`config.mk`:
```
export PLATFORM = ihp-sg13g2
export DESIGN_NAME = axi4_lite_master_read_timeout_monitor
export DESIGN_NICKNAME = d
export VERILOG_FILES = /design/src/rtl/axi4_lite_master_read_timeout_monitor.sv
export SDC_FILE = /design/constraint.sdc
export NUM_CORES = 1
export LEC_CHECK = 0
export BUFFER_PORTS_ARGS = -buffer_cell sg13g2_buf_2
export CAP_MARGIN = 30
export CORE_UTILIZATION = 58
export CTS_BUF_LIST = sg13g2_buf_4 sg13g2_buf_8
export DETAILED_ROUTE_END_ITERATION = 16
export PLACE_DENSITY = 0.83
export SLEW_MARGIN = 40
export SYNTH_ARGS = -nofsm -noshare
export SYNTH_HDL_FRONTEND = slang
export SYNTH_SLANG_ARGS = --single-unit
```
`constraint.sdc`:
```
create_clock -name aclk -period 1.2 [get_ports aclk]
set_input_delay 0.12 -clock aclk [delete_from_list [all_inputs] [get_ports aclk]]
set_output_delay 0.12 -clock aclk [all_outputs]
set_load 0.01 [all_outputs]
```
`src/rtl/axi4_lite_master_read_timeout_monitor.sv`:
```
// Passive AXI4-Lite read-channel checker: AR/R stall timers, outstanding tracking, stability checks.
// Define AXI4LITE_RD_MON_STATS_EN to add the lat_max / rd_count statistics outputs.
module axi4_lite_master_read_timeout_monitor #(
  parameter int ADDR_WIDTH       = 32,
  parameter int DATA_WIDTH       = 32,
  parameter int MAX_DELAY_READY  = 16,
  parameter int MAX_DELAY_RVALID = 10,
  parameter int MAX_DELAY_RREADY = 16,
  parameter int MAX_OUTSTANDING  = 4
) (
  input  logic                  aclk,
  input  logic                  areset,
  input  logic                  arvalid,
  input  logic                  arready,
  input  logic [ADDR_WIDTH-1:0] araddr,
  input  logic [2:0]            arprot,
  input  logic                  rvalid,
  input  logic                  rready,
  input  logic [DATA_WIDTH-1:0] rdata,
  input  logic [1:0]            rresp,
  input  logic                  err_clr,
  output logic [7:0]            err_flags,
  output logic [3:0]            outstanding,
  output logic                  rd_done
`ifdef AXI4LITE_RD_MON_STATS_EN
  ,
  output logic [7:0]            lat_max,
  output logic [15:0]           rd_count
`endif
);

  localparam int ARC_W = $clog2(MAX_DELAY_READY + 1);
  localparam int RVC_W = $clog2(MAX_DELAY_RVALID + 1);
  localparam int RRC_W = $clog2(MAX_DELAY_RREADY + 1);
  localparam logic [ARC_W-1:0] AR_MAX  = ARC_W'(MAX_DELAY_READY);
  localparam logic [RVC_W-1:0] RV_MAX  = RVC_W'(MAX_DELAY_RVALID);
  localparam logic [RRC_W-1:0] RR_MAX  = RRC_W'(MAX_DELAY_RREADY);
  localparam logic [3:0]       OUT_MAX = 4'(MAX_OUTSTANDING);

  typedef enum logic {AR_IDLE, AR_STALL} ar_state_t;
  typedef enum logic {R_IDLE, R_STALL} r_state_t;

  ar_state_t             ar_state, ar_state_nxt;
  r_state_t              r_state, r_state_nxt;
  logic [ADDR_WIDTH-1:0] ar_addr_q, ar_addr_nxt;
  logic [2:0]            ar_prot_q, ar_prot_nxt;
  logic [DATA_WIDTH-1:0] r_data_q, r_data_nxt;
  logic [1:0]            r_resp_q, r_resp_nxt;
  logic [ARC_W-1:0]      ar_cnt, ar_cnt_inc, ar_cnt_nxt;
  logic [RVC_W-1:0]      rv_cnt, rv_cnt_inc, rv_cnt_nxt;
  logic [RRC_W-1:0]      rr_cnt, rr_cnt_inc, rr_cnt_nxt;
  logic [3:0]            outstanding_nxt;
  logic [7:0]            ev, err_nxt;
  logic                  arh, rh, ar_stall_cyc, r_stall_cyc, rv_idle_cyc;

  // valid/ready: a transfer happens on any cycle with valid&ready; valid&!ready is a stall cycle.
  always_comb begin
    arh          = arvalid & arready;
    rh           = rvalid & rready;
    ar_stall_cyc = arvalid & ~arready;
    r_stall_cyc  = rvalid & ~rready;
    rv_idle_cyc  = (outstanding != 4'd0) && !rvalid;
    ar_state_nxt = ar_state;
    r_state_nxt  = r_state;
    ar_addr_nxt  = ar_addr_q;
    ar_prot_nxt  = ar_prot_q;
    r_data_nxt   = r_data_q;
    r_resp_nxt   = r_resp_q;
    ev           = '0;

    case (ar_state)
      AR_IDLE: begin
        if (ar_stall_cyc) begin
          ar_state_nxt = AR_STALL;
          ar_addr_nxt  = araddr;
          ar_prot_nxt  = arprot;
        end
      end
      AR_STALL: begin
        if (!arvalid) begin
          ev[1]        = 1'b1;
          ar_state_nxt = AR_IDLE;
        end else begin
          if (araddr != ar_addr_q || arprot != ar_prot_q) ev[2] = 1'b1;
          if (arready) ar_state_nxt = AR_IDLE;
        end
      end
      default: ar_state_nxt = AR_IDLE;
    endcase

    case (r_state)
      R_IDLE: begin
        if (r_stall_cyc) begin
          r_state_nxt = R_STALL;
          r_data_nxt  = rdata;
          r_resp_nxt  = rresp;
        end
      end
      R_STALL: begin
        if (!rvalid) begin
          ev[5]       = 1'b1;
          r_state_nxt = R_IDLE;
        end else begin
          if (rdata != r_data_q || rresp != r_resp_q) ev[5] = 1'b1;
          if (rready) r_state_nxt = R_IDLE;
        end
      end
      default: r_state_nxt = R_IDLE;
    endcase

    // Counters saturate at their limit so the flag keeps re-asserting while the stall persists.
    ar_cnt_inc = (ar_cnt == AR_MAX) ? ar_cnt : ar_cnt + ARC_W'(1);
    rv_cnt_inc = (rv_cnt == RV_MAX) ? rv_cnt : rv_cnt + RVC_W'(1);
    rr_cnt_inc = (rr_cnt == RR_MAX) ? rr_cnt : rr_cnt + RRC_W'(1);
    ar_cnt_nxt = ar_stall_cyc ? ar_cnt_inc : '0;
    rv_cnt_nxt = rv_idle_cyc  ? rv_cnt_inc : '0;
    rr_cnt_nxt = r_stall_cyc  ? rr_cnt_inc : '0;
    if (ar_stall_cyc && ar_cnt_inc == AR_MAX) ev[0] = 1'b1;
    if (rv_idle_cyc  && rv_cnt_inc == RV_MAX) ev[3] = 1'b1;
    if (r_stall_cyc  && rr_cnt_inc == RR_MAX) ev[4] = 1'b1;
    if (rvalid && outstanding == 4'd0)        ev[6] = 1'b1;

    outstanding_nxt = outstanding;
    if (arh && !rh) begin
      if (outstanding == OUT_MAX) ev[7] = 1'b1;
      else outstanding_nxt = outstanding + 4'd1;
    end else if (rh && !arh && outstanding != 4'd0) begin
      outstanding_nxt = outstanding - 4'd1;
    end

    err_nxt = (err_clr ? 8'h00 : err_flags) | ev;
  end

  always_ff @(posedge aclk) begin
    if (areset) begin
      ar_state    <= AR_IDLE;
      r_state     <= R_IDLE;
      ar_addr_q   <= '0;
      ar_prot_q   <= '0;
      r_data_q    <= '0;
      r_resp_q    <= '0;
      ar_cnt      <= '0;
      rv_cnt      <= '0;
      rr_cnt      <= '0;
      outstanding <= '0;
      err_flags   <= '0;
      rd_done     <= 1'b0;
    end else begin
      ar_state    <= ar_state_nxt;
      r_state     <= r_state_nxt;
      ar_addr_q   <= ar_addr_nxt;
      ar_prot_q   <= ar_prot_nxt;
      r_data_q    <= r_data_nxt;
      r_resp_q    <= r_resp_nxt;
      ar_cnt      <= ar_cnt_nxt;
      rv_cnt      <= rv_cnt_nxt;
      rr_cnt      <= rr_cnt_nxt;
      outstanding <= outstanding_nxt;
      err_flags   <= err_nxt;
      rd_done     <= rh;
    end
  end

`ifdef AXI4LITE_RD_MON_STATS_EN
  logic [15:0] ts_now;
  logic [15:0] ts_fifo [4];
  logic [1:0]  ts_wr, ts_rd;
  logic [2:0]  ts_cnt;
  logic        ts_push, ts_pop;
  logic [15:0] lat_raw;
  logic [7:0]  lat_sat;

  // Oldest read is answered first, so a FIFO of AR timestamps pairs each R with its AR.
  always_comb begin
    ts_pop  = rh && (ts_cnt != 3'd0);
    ts_push = arh && ((ts_cnt != 3'd4) || ts_pop);
    lat_raw = ts_now - ts_fifo[ts_rd];
    lat_sat = (lat_raw[15:8] != 8'd0) ? 8'hFF : lat_raw[7:0];
  end

  always_ff @(posedge aclk) begin
    if (areset) begin
      ts_now   <= '0;
      ts_wr    <= '0;
      ts_rd    <= '0;
      ts_cnt   <= '0;
      lat_max  <= '0;
      rd_count <= '0;
      for (int i = 0; i < 4; i++) ts_fifo[i] <= '0;
    end else begin
      ts_now <= ts_now + 16'd1;
      if (ts_push) begin
        ts_fifo[ts_wr] <= ts_now;
        ts_wr          <= ts_wr + 2'd1;
      end
      if (ts_pop) begin
        ts_rd <= ts_rd + 2'd1;
        if (lat_sat > lat_max) lat_max <= lat_sat;
      end
      case ({ts_push, ts_pop})
        2'b10:   ts_cnt <= ts_cnt + 3'd1;
        2'b01:   ts_cnt <= ts_cnt - 3'd1;
        default: ts_cnt <= ts_cnt;
      endcase
      if (rh) rd_count <= rd_count + 16'd1;
    end
  end
`endif

endmodule

```
[After elaboration in Yosys (flattened, before gate mapping)]
Index checks and enable logic that the tools add are counted.
Storage, ports and cells
  bits in registers: 98
  bits of input ports: 76
  output and inout port bits: 13
Cells by class
  $add $sub $neg: 5
  equality and inequality tests: 12
  muxes and demuxes: 28
  bitwise operators: 12
  reductions and logical operators: 22
Operator list (number)
  32-bit != test: 2
  5-bit equality test (second input constant): 4
  1-bit 2-to-1 mux: 18
  4-bit 2-to-1 mux: 4
  5-bit by 1-bit adder with 5-bit output (second input constant): 2
  5-bit 2-to-1 mux: 2
  4-bit by 1-bit adder with 4-bit output (second input constant): 2
  4-bit equality test (second input constant): 2
  1-bit logical AND: 8
  8-bit 2-to-1 mux: 1
  8-bit OR: 1
  1-bit NOT: 7
  2-bit AND reduction: 3
  2-bit OR reduction: 3
  1-bit AND: 4
  4-bit by 3-bit equality test with 1-bit output (second input constant): 1
  4-bit logical NOT: 1
  1-bit case mux with 2 select lines: 2
  4-bit nonzero test: 1
  4-bit by 1-bit subtractor with 4-bit output (second input constant): 1
  1-bit logical NOT: 3
  3-bit != test: 1
  1-bit logical OR: 2
  2-bit 2-to-1 mux: 1
  3 further kinds: 3

[Depth between registers and ports, before layout]
Gate-level depths: netlist of run 1.
  depth after elaboration: 6
  depth in mapped cells: 7
  gate-level depth less buffers: 5

[Worst setup path after synthesis of run 1]
OpenSTA, ideal clock, no wires.
  path kind: register -> register
  from: register outstanding[0]
  to: register outstanding[2]
  setup time: 0.124 ns
  data arrival time: 0.733 ns
  path slack: 0.343 ns
  cell stages (with the launch flop): 6
  path buffers: 1
  clock period less this slack: 0.857 ns
  path through: dfrbpq_1 -> buf_1 -> and2_1 -> a21oi_1 -> a221oi_1 -> nor2_1
Between the ends
  cells in the longest elaborated chain, start to end: 4
  elaborated cells between the ends (all ways): 11
  those cells by class: add/sub: 2; eq/ne: 2; mux: 3; reduce/logical: 4
Ends and longest elaborated chain
  start: declaration: RTL line 23  | output logic [3:0] outstanding,
  start signal: assignment: RTL line 158  | outstanding <= outstanding_nxt;
  branches (longest 4 deep; another with 4-bit by 1-bit subtractor with 4-bit output)
Several ways; the timed one is not identified. The select of a mux whose other input is x is not followed.
A chain may end at the register's enable or synchronous reset.

[Worst setup path in the final report of run 1]
  from: input rdata[0]
  to: register err_flags[5]
Between the ends
  cells in the longest elaborated chain, start to end: 6
Ends and longest elaborated chain
  start: declaration: RTL line 19  | input logic [DATA_WIDTH-1:0] rdata,
  32-bit != test: RTL line 104  | if (rdata != r_data_q || rresp != r_resp_q) ev[5] = 1'b1;
  1-bit logical OR: RTL line 104
  1-bit 2-to-1 mux: RTL line 104
  1-bit 2-to-1 mux: RTL line 100  | if (!rvalid) begin
  1-bit 2-to-1 mux: RTL line 91  | case (r_state)
  8-bit OR: RTL line 131  | err_nxt = (err_clr ? 8'h00 : err_flags) | ev;
  end signal: assignment: RTL line 159  | err_flags <= err_nxt;
  end: declaration: RTL line 22  | output logic [7:0] err_flags,
No other way between the ends.

==> results.json, run 1 <==
{
  "timing.fmax_mhz": 877.9,
  "synth_cell_types": 32,
  "nNetsFinal": 908,
  "p_sw_uw": 1246,
  "relSlewSlack_pct": 88.73,
  "period_share_pct": 94.92,
  "die-area_um2": 25970,
  "crit_required_ps": 1410,
  "fin_cells": 844,
  "num_rows": 33,
  "report.final.slew_viol_count": 0,
  "path_class": "input pin to flop",
  "timing.rr.start": "r_data_q[11]$_SDFFE_PP0P_",
  "antenna_found_initial": 0,
  "ir_drop_mv": 11.62,
  "core_um2": 15690,
  "gp_congestion": 0.4989,
  "ant_nets": 0,
  "post-dp-hpwl_mm": 13.33,
  "final_common_cell": "nand2_1",
  "power_frac_seq_pct": 64.1,
  "postCtsSetupBuffers": 0,
  "hp-class": "input pin to flop",
  "start_util_pct": 58.84,
  "ys_ff_latch": 98,
  "first_pass_iters": 5,
  "maxCapViolations": 0,
  "min_to": "err_flags[6]$_SDFF_PP0_",
  "end_kind": "flop",
  "root_buffer": "buf_4",
  "htree_levels": 4,
  "grt_pass1_wl_mm": 31.15,
  "routed-wl-metal4_mm": 1.036,
  "min_path_cells": 3,
  "internal_power_uw": 5957,
  "cts_tree": "done",
  "final_cell_mix": "nand2_1 (149), dfrbpq_1 (98), tiehi (98), buf_2 (92), a21oi_1 (78)",
  "cts_resized": 0,
  "grt_max_degree": 17,
  "p_sw_share_pct": 17.30,
  "synth-seq-area-share_pct": 52.02,
  "yosysWarnings": 1,
  "synth_top_cell_by_area": "dfrbpq_1",
  "p_leak_uw": 0.3123,
  "cp_max_fo": 2,
  "nWellTaps": 0,
  "ios": 89,
  "tns_ps": 0,
  "die_h_um": 161.2,
  "wl_metal2_mm": 11.01,
  "worstPathArrival_ps": 1350,
  "clkPwrFrac_pct": 26.3,
  "finClkSkew_ps": 11.19,
  "clockBufferDepth": 2,
  "p_per_area_nw_per_um2": 586.9,
  "clock-sinks": 98,
  "tightest_slew_ps": 282.6,
  "final-hold-violation-count": 0,
  "wire_per_inst_um": 23.14,
  "worstSkewPairLatency_ps": 340,
  "r2r_end": "err_flags[5]$_SDFF_PP0_",
  "pwr-share-comb_pct": 9.6,
  "r2r_slack_ps": 90,
  "area_delta_synth_final_pct": 32.97,
  "synth_area_per_cell_um2": 16.90,
  "antenna_cells": 0,
  "synth_top_cells_by_area": "dfrbpq_1 (52%), nand2_1 (12%), xor2_1 (8.8%), a21oi_1 (7.7%), xnor2_1 (3.8%)",
  "worstSetupStartpointType": "input pin",
  "die-width_um": 161.2,
  "syn-cell-area_um2": 9230,
  "groute.usage.overall_pct": 10.46,
  "rsz0062_at_grt": "no",
  "netlist_instances": 546,
  "portBuffers": 88,
  "violations": "max-fanout violations",
  "hp-start": "rvalid",
  "grt_pass1_vias": 4618,
  "vias_per_cell": 5.523,
  "dp_cells": 741,
  "drc": 0,
  "dr.first_iter.drc_count": 303,
  "fillers": 576,
  "routed_wl_mm": 19.53,
  "cts_made_buffers": 17,
  "outcome": "finished, violations left",
  "vias": 4661,
  "period_needed_ps": 1139,
  "fin_util_pct": 78.23,
  "wl_metal3_mm": 7.476,
  "setup_violations": 0,
  "overflow": 0,
  "fanout_violations": 1,
  "path_clk_slew_ps": 40,
  "yosys.area.top_type_share_pct": 52.02,
  "ff2ff_path_depth": 6,
  "drive_above_1_share_pct": 14.45
}
==> metrics by stage <==
stage                     hold slack (ps)  worst slack [ps]  total power, uW  cell area (um^2)
after global routing                23.95             13.78             7434             12270
after detailed placement            299.4             79.57             5176             10630
final                               23.54             60.98             7203             12270
after floorplan                     225.8             342.8             4990              9934
after global placement              293.4             169.5             5155             10630
after CTS                           12.83             61.67             7173             12240
==> registers in the layout, indices dropped and copies added, names as in the netlist <==
register and cells:
r_resp_q 2, ar_addr_q 32, ar_cnt 5, err_flags 8
ar_prot_q 3, rv_cnt 4, ar_state 1, r_state 1
rr_cnt 5, outstanding 4, rd_done 1, r_data_q 32
==> worst max path at each step <==
stage	from	end	slack, ps	cells past startpoint
floorplan	outstanding[0]$_SDFFE_PP0P_	outstanding[2]$_SDFFE_PP0P_	340	5
global placement	rvalid	r_data_q[20]$_SDFFE_PP0P_	170	6
detailed placement	r_data_q[15]$_SDFFE_PP0P_	err_flags[5]$_SDFF_PP0_	80	5
CTS	rdata[15]	err_flags[5]$_SDFF_PP0_	60	7
global route	araddr[25]	err_flags[2]$_SDFF_PP0_	10	7
finish	rdata[0]	err_flags[5]$_SDFF_PP0_	60	7
==> cells in the mapped netlist <==
master,number
a21oi_1,78
a21oi_2,1
a221oi_1,4
a22oi_1,4
and2_1,2
and2_2,3
and4_1,1
buf_1,12
buf_2,5
buf_4,6
buf_8,9
dfrbpq_1,98
inv_1,12
inv_2,1
nand2_1,149
nand2_2,1
nand2b_1,4
nand3_1,5
nand4_1,10
nor2_1,20
nor2_2,1
nor2b_1,6
nor2b_2,2
nor3_1,8
nor4_1,14
nor4_2,2
o21ai_1,4
or3_2,1
or4_1,2
tiehi,1
xnor2_1,24
xor2_1,56
==> layer usage <==
| metal | share of wire, % | track usage, % | vias to the layer above |
|---|---|---|---|
| Metal2 | 56 | 29.39 | 2115 |
| Metal5 | 0.051 | 0 | - |
| Metal3 | 38 | 13.88 | 179 |
| Metal4 | 5.3 | 0.5245 | 2 |
| Metal1 | - | - | 2365 |
==> power groups by stage <==
stage	Combinational (uW)	Sequential, uW	Clock (uW)
3_5_place_dp	513	4660	0
6_report	690	4620	1900
5_1_grt	756	4620	2060
3_3_place_gp	498	4660	0
4_1_cts	657	4610	1900
2_1_floorplan	343	4650	0
==> cell type report <==
| class | instances | area [um^2] | share of cell area (%) |
|---|---|---|---|
| flip-flops and latches | 98 | 4801 | 39.12 |
| clock inverters | 14 | 76.20 | 0.6209 |
| repair buffers | 202 | 2302 | 18.76 |
| tie cells | 98 | 711.2 | 5.795 |
| clock buffers | 17 | 391.9 | 3.193 |
| inverters | 13 | 72.58 | 0.5914 |
| multi-input cells | 402 | 3917 | 31.92 |
==> worst max-delay path, cell delays in order <==
cell and delay (ps):
dlygate4sd3_1 370, buf_2 90, xor2_1 90, nor4_1 250, nand4_1 200, nor3_1 130
a221oi_1 90
==> cells by family (layout without fill, tap and decap cells) <==
family | Yosys count | after routing | share of synthesized area, %
other | 1 | 98 | 0.07863
XOR/XNOR | 80 | 80 | 12.58
flip-flops | 98 | 98 | 52.02
AND/OR/NAND/NOR | 231 | 231 | 20.54
buffers and inverters | 45 | 246 | 5.465
AO/OA/AOI/OAI | 91 | 91 | 9.316
==> timing repair <==
| item | 4_1_cts | 5_1_grt |
|---|---|---|
| endpoints found under the setup margin | 0 | 0 |
| endpoints found under the hold margin | 70 | 2 |
| hold buffers | 70 | 2 |
(Power assumes the default switching activity.)
==> run 2, diff against run 1 <==
- ABC_AREA: unset -> 1
- PLACE_DENSITY: 0.83 -> 0.82
==> run 2 against run 1 <==
  * The flow still finishes with violations (max-fanout violations)
  * Die area is 1.8% higher
  * Setup slack better by 29 ps
  * Synthesized cell count is 15% higher
==> results.json, run 2 <==
{
  "outcome": "finished, violations left",
  "violations": "max-fanout violations",
  "postCtsSetupBuffers": 0,
  "vias": 4679,
  "p_sw_uw": 1344,
  "pwr-share-comb_pct": 11.0,
  "synth_area_per_cell_um2": 15.04,
  "power_frac_seq_pct": 63.6,
  "path_class": "input pin to flop",
  "finClkSkew_ps": 4.175,
  "yosysWarnings": 1,
  "period_needed_ps": 1110,
  "cts_tree": "done",
  "synth_cell_types": 26,
  "final-hold-violation-count": 0,
  "fillers": 660,
  "ys.flop_type": "dfrbpq_1",
  "dr.first_iter.drc_count": 262,
  "netlist_instances": 628,
  "timing.fmax_mhz": 900.6,
  "maxCapViolations": 0,
  "crit_required_ps": 1410,
  "fin_area_um2": 12330,
  "die-width_um": 162.6,
  "area_delta_synth_final_pct": 30.57,
  "cts_made_buffers": 17,
  "syn-cell-area_um2": 9442,
  "groute.usage.overall_pct": 9.297,
  "drc": 0,
  "path_clk_slew_ps": 40,
  "gp_congestion": 0.5028,
  "routed-wl-metal4_um": 594,
  "wl_metal3_mm": 6.604,
  "ir_drop_mv": 9.111,
  "first_pass_iters": 4,
  "synth.top_cells.by_count": "dfrbpq_1 (98), inv_1 (97), nor2_1 (82)",
  "placed_cell_area_um2": 10960,
  "antenna_cells": 0,
  "start_util_pct": 59.51,
  "routed_wl_mm": 17.96,
  "synth-seq-area-share_pct": 50.85,
  "yosysMostFrequentCell": "dfrbpq_1",
  "overflow": 0,
  "ys_ff_latch": 98,
  "tns_ps": 0,
  "highest_layer": "Metal5",
  "hold_buffers": 45,
  "fanout_violations": 1,
  "rsz0062_at_grt": "no",
  "wire_per_inst_um": 19.63,
  "portBuffers": 88,
  "cp_max_fo": 8,
  "htree_levels": 4,
  "die-area_um2": 26440,
  "nWellTaps": 0,
  "final_cell_mix": "inv_1 (111), dfrbpq_1 (98), tiehi (98), buf_2 (93), nor2_1 (82)",
  "grt_pass1_vias": 4608,
  "grt_pass1_wl_mm": 28.20,
  "cts_resized": 0,
  "setup_violations": 0,
  "die_h_um": 162.6,
  "root_buffer": "buf_4",
  "yosys.area.top_type_share_pct": 50.85,
  "ant_nets": 0,
  "worstSetupStartpointType": "input pin",
  "post-dp-hpwl_mm": 13.76,
  "final_common_cell": "inv_1",
  "drive_above_1_share_pct": 13.33,
  "nNetsFinal": 979,
  "report.final.slew_viol_count": 0,
  "p_leak_uw": 0.3025,
  "core_um2": 15870,
  "wl_metal2_mm": 10.75,
  "antenna_found_initial": 0,
  "vias_per_cell": 5.114,
  "end_kind": "flop",
  "relSlewSlack_pct": 92.36,
  "period_share_pct": 92.54,
  "reg.largest.list": "ar_addr_q: 32 flops, r_data_q: 32 flops, err_flags: 8 flops",
  "worstSkewPairLatency_ps": 340,
  "internal_power_uw": 6076,
  "clockBufferDepth": 2,
  "p_sw_share_pct": 18.11,
  "clock-sinks": 98,
  "num_rows": 33,
  "grt_max_degree": 17,
  "ios": 89,
  "synth_top_cells_by_area": "dfrbpq_1 (51%), xnor2_1 (7.8%), a21oi_1 (7.8%), o21ai_1 (7.1%), nor2_1 (6.3%)",
  "hp-class": "input pin to flop",
  "synth_top_cell_by_area": "dfrbpq_1",
  "clkPwrFrac_pct": 25.3,
  "tightest_slew_ps": 191.7,
  "worstPathArrival_ps": 1330,
  "p_per_area_nw_per_um2": 601.8
}
-- run 2: cell count changes in the layout (fill, tap and decap cells not counted), sizes merged, moves of 5 or more --
cell,delta
nand2,-89
inv,+87
o21ai,+70
nor2,+62
xor2,-50
xnor2,+27
dlygate4sd3,-17
nor4,-15
nand4,-6
nor2b,+5
-- run 2: kinds of logic (layout without fill, tap and decap cells) --
family | after synthesis | in the layout | synth area share [%]
AND/OR/NAND/NOR | 185 | 185 | 15.30
AO/OA/AOI/OAI | 162 | 162 | 15.74
buffers and inverters | 125 | 315 | 9.282
flip-flops | 98 | 98 | 50.85
XOR/XNOR | 57 | 57 | 8.763
other | 1 | 98 | 0.07687
-- run 2: path summary, 6_finish.rpt --
| check | from | to | slack (ps) | cells after the start |
|---|---|---|---|---|
| worst max register to register | outstanding[0]$_SDFFE_PP0P_ | outstanding[3]$_SDFFE_PP0P_ | 160 | 8 |
| worst min register to register | ar_cnt[0]$_SDFF_PP0_ | ar_cnt[0]$_SDFF_PP0_ | 290 | 1 |
| worst max-delay path | rvalid | r_data_q[23]$_SDFFE_PP0P_ | 90 | 9 |
| worst min-delay path | rdata[1] | r_data_q[1]$_SDFFE_PP0P_ | 10 | 3 |
-- run 2: cell type report --
| class | instances | area, um^2 | share of cell area, % |
|---|---|---|---|
| clock buffer | 17 | 391.9 | 3.179 |
| clock inverter | 14 | 76.20 | 0.6181 |
| inverter | 100 | 557.0 | 4.518 |
| multi-input combinational | 404 | 3758 | 30.48 |
| sequential | 98 | 4801 | 38.94 |
| tie | 98 | 711.2 | 5.769 |
| timing repair buffer | 184 | 2034 | 16.50 |
-- run 2: metrics by stage --
stage | cells | hold slack, ps | total power [uW] | util, % | worst slack [ps]
after floorplan | 725 | 218.6 | 5209 | - | 305.1
after global placement | 829 | 253.9 | 5422 | 69.09 | 183.1
after detailed placement | 829 | 258.3 | 5460 | 69.09 | 119.2
after CTS | 905 | 0.2978 | 7416 | 76.67 | 110.8
after global routing | 915 | 2.723 | 7684 | 77.70 | 37.86
final | 915 | 14.61 | 7420 | 77.70 | 89.57
-- run 2: power by group through the flow --
stage | registers (uW) | logic (uW) | clock network (uW)
2_1_floorplan | 4750 | 456 | 0
3_3_place_gp | 4760 | 661 | 0
3_5_place_dp | 4770 | 690 | 0
4_1_cts | 4720 | 783 | 1910
5_1_grt | 4730 | 911 | 2040
6_report | 4720 | 817 | 1880
-- run 2: layer usage --
layer	up-vias	GRT usage, %
Metal2	2035	26.82
Metal5	-	0
Metal3	110	12.05
Metal4	2	0.06938
Metal1	2532	-
-- run 2: critical path, stage by stage --
cell and delay [ps]:
dlygate4sd3_1 350, buf_2 90, inv_1 60, nor2_1 130, nand2b_1 100, buf_1 120
buf_1 160, o21ai_1 150, a21oi_1 60
==> run 3, diff against run 2 <==
- PLACE_DENSITY: 0.82 -> unset
- PLACE_DENSITY_LB_ADDON: unset -> 0.08
==> run 3 against run 2 <==
  * Global-route usage down 0.091 points
  * Via count down 2.3%
  * Critical path depth unchanged
  * Non-clock buffer count down 2
  * The run still ends with max-fanout violations unresolved
  * Combinational power down 1%
==> results.json, run 3 (synthesis gave the netlist of run 2 again) <==
{
  "ant_nets": 0,
  "clock-sinks": 98,
  "relSlewSlack_pct": 92.18,
  "portBuffers": 88,
  "maxCapViolations": 0,
  "fin_cells": 913,
  "finClkSkew_ps": 3.521,
  "min_path_cells": 3,
  "vias": 4572,
  "tns_ps": 0,
  "violations": "max-fanout violations",
  "report.final.slew_viol_count": 0,
  "period_needed_ps": 1116,
  "final-hold-violation-count": 0,
  "routed_wl_mm": 17.43,
  "cts_tree": "done",
  "routed-wl-metal4_um": 458,
  "start_util_pct": 59.51,
  "internal_power_uw": 6073,
  "ff2ff_path_depth": 8,
  "setup_violations": 0,
  "timing.fmax_mhz": 895.7,
  "antenna_cells": 0,
  "first_pass_iters": 4,
  "pre_cts_slack_ps": 116.8,
  "groute.usage.overall_pct": 9.206,
  "cts_made_buffers": 17,
  "gp_congestion": 0.5091,
  "die-width_um": 162.6,
  "holdWs_ps": 13.11,
  "htree_levels": 4,
  "root_buffer": "buf_4",
  "drc": 0,
  "final_cell_mix": "inv_1 (111), dfrbpq_1 (98), tiehi (98), buf_2 (96), nor2_1 (82)",
  "grt_max_degree": 17,
  "cp_max_fo": 8,
  "wire_per_inst_um": 19.09,
  "die-area_um2": 26440,
  "cts_resized": 0,
  "hp-class": "input pin to flop",
  "final_common_cell": "inv_1",
  "grt_pass1_wl_mm": 28.35,
  "end_kind": "flop",
  "worstPathArrival_ps": 1330,
  "worstSetupStartpointType": "input pin",
  "p_per_area_nw_per_um2": 601.6,
  "path_clk_slew_ps": 40,
  "postCtsSetupBuffers": 0,
  "fanout_violations": 1,
  "drive_above_1_share_pct": 13.69,
  "post-dp-hpwl_mm": 13.29,
  "p_leak_uw": 0.3024,
  "path_class": "input pin to flop",
  "area_delta_synth_final_pct": 30.28,
  "tightest_slew_ps": 196.0,
  "dr.first_iter.drc_count": 236,
  "power_frac_seq_pct": 63.8,
  "ir_drop_mv": 13.18,
  "r2r_slack_ps": 180,
  "min_to": "ar_prot_q[0]$_SDFFE_PP0P_",
  "period_share_pct": 93.04,
  "placed_cell_area_um2": 10980,
  "num_rows": 33,
  "wl_metal3_mm": 6.522,
  "p_sw_uw": 1327,
  "fillers": 682,
  "outcome": "finished, violations left",
  "nNetsFinal": 977,
  "p_sw_share_pct": 17.94,
  "overflow": 0,
  "ios": 89,
  "timing.rr.start": "outstanding[0]$_SDFFE_PP0P_",
  "reg.largest.list": "ar_addr_q: 32 flops, r_data_q: 32 flops, err_flags: 8 flops",
  "pwr-share-comb_pct": 10.9,
  "dp_cells": 830,
  "clockBufferDepth": 2,
  "fin_area_um2": 12300,
  "wl_metal2_mm": 10.45,
  "grt_pass1_vias": 4660,
  "crit_required_ps": 1410,
  "vias_per_cell": 5.008,
  "antenna_found_initial": 0,
  "hp-start": "arprot[0]",
  "rsz0062_at_grt": "no",
  "clkPwrFrac_pct": 25.3,
  "hold_buffers": 46,
  "nWellTaps": 0,
  "r2r_end": "outstanding[3]$_SDFFE_PP0P_",
  "worst_slack_ps": 83.58,
  "die_h_um": 162.6,
  "worstSkewPairLatency_ps": 330,
  "core_um2": 15870
}
==> run 3: metrics by stage <==
| stage | total power [uW] | utilization (%) |
|---|---|---|
| after floorplan | 5209 | - |
| after global placement | 5429 | 69.23 |
| after detailed placement | 5458 | 69.23 |
| after CTS | 7426 | 76.91 |
| after global routing | 7683 | 77.53 |
| final | 7401 | 77.53 |
==> run 3: layout make-up <==
| cell class | count | area, um^2 | area share, % |
|---|---|---|---|
| clock buffers | 17 | 391.9 | 3.186 |
| clock inverters | 14 | 76.20 | 0.6195 |
| inverters | 100 | 557.0 | 4.528 |
| multi-input cells | 404 | 3758 | 30.55 |
| flip-flops and latches | 98 | 4801 | 39.03 |
| tie cells | 98 | 711.2 | 5.782 |
| repair buffers | 182 | 2007 | 16.31 |
==> run 3: worst max-delay path, stage by stage <==
cell and delay [ps]:
dlygate4sd3_1 340, buf_2 90, inv_1 60, nor2_1 110, nand2b_1 130, buf_4 120
buf_1 150, o21ai_1 140, a21oi_1 60
==> run 3: routing by layer <==
| metal | GRT usage, % | share of wire [%] | vias up |
|---|---|---|---|
| Metal4 | 0.1041 | 2.6 | 2 |
| Metal5 | 0 | 0.017 | - |
| Metal1 | - | - | 2527 |
| Metal2 | 25.76 | 60 | 1958 |
| Metal3 | 12.51 | 37 | 85 |
==> run 3: how the worst max path moves through the flow <==
| stage | slack [ps] | to | start |
|---|---|---|---|
| global placement | 150 | ar_addr_q[4]$_SDFFE_PP0P_ | arvalid |
| CTS | 100 | r_data_q[23]$_SDFFE_PP0P_ | rvalid |
| detailed placement | 120 | ar_addr_q[21]$_SDFFE_PP0P_ | arvalid |
| finish | 80 | r_data_q[23]$_SDFFE_PP0P_ | rvalid |
| global route | 6 | r_data_q[23]$_SDFFE_PP0P_ | rvalid |
| floorplan | 310 | outstanding[0]$_SDFFE_PP0P_ | outstanding[0]$_SDFFE_PP0P_ |
==> run 3: power groups by stage <==
stage	Sequential, uW	Combinational [uW]	Clock [uW]
floorplan	4750	456	0
global placement	4760	668	0
detailed placement	4770	690	0
CTS	4720	785	1920
global route	4730	907	2050
finish	4720	809	1870
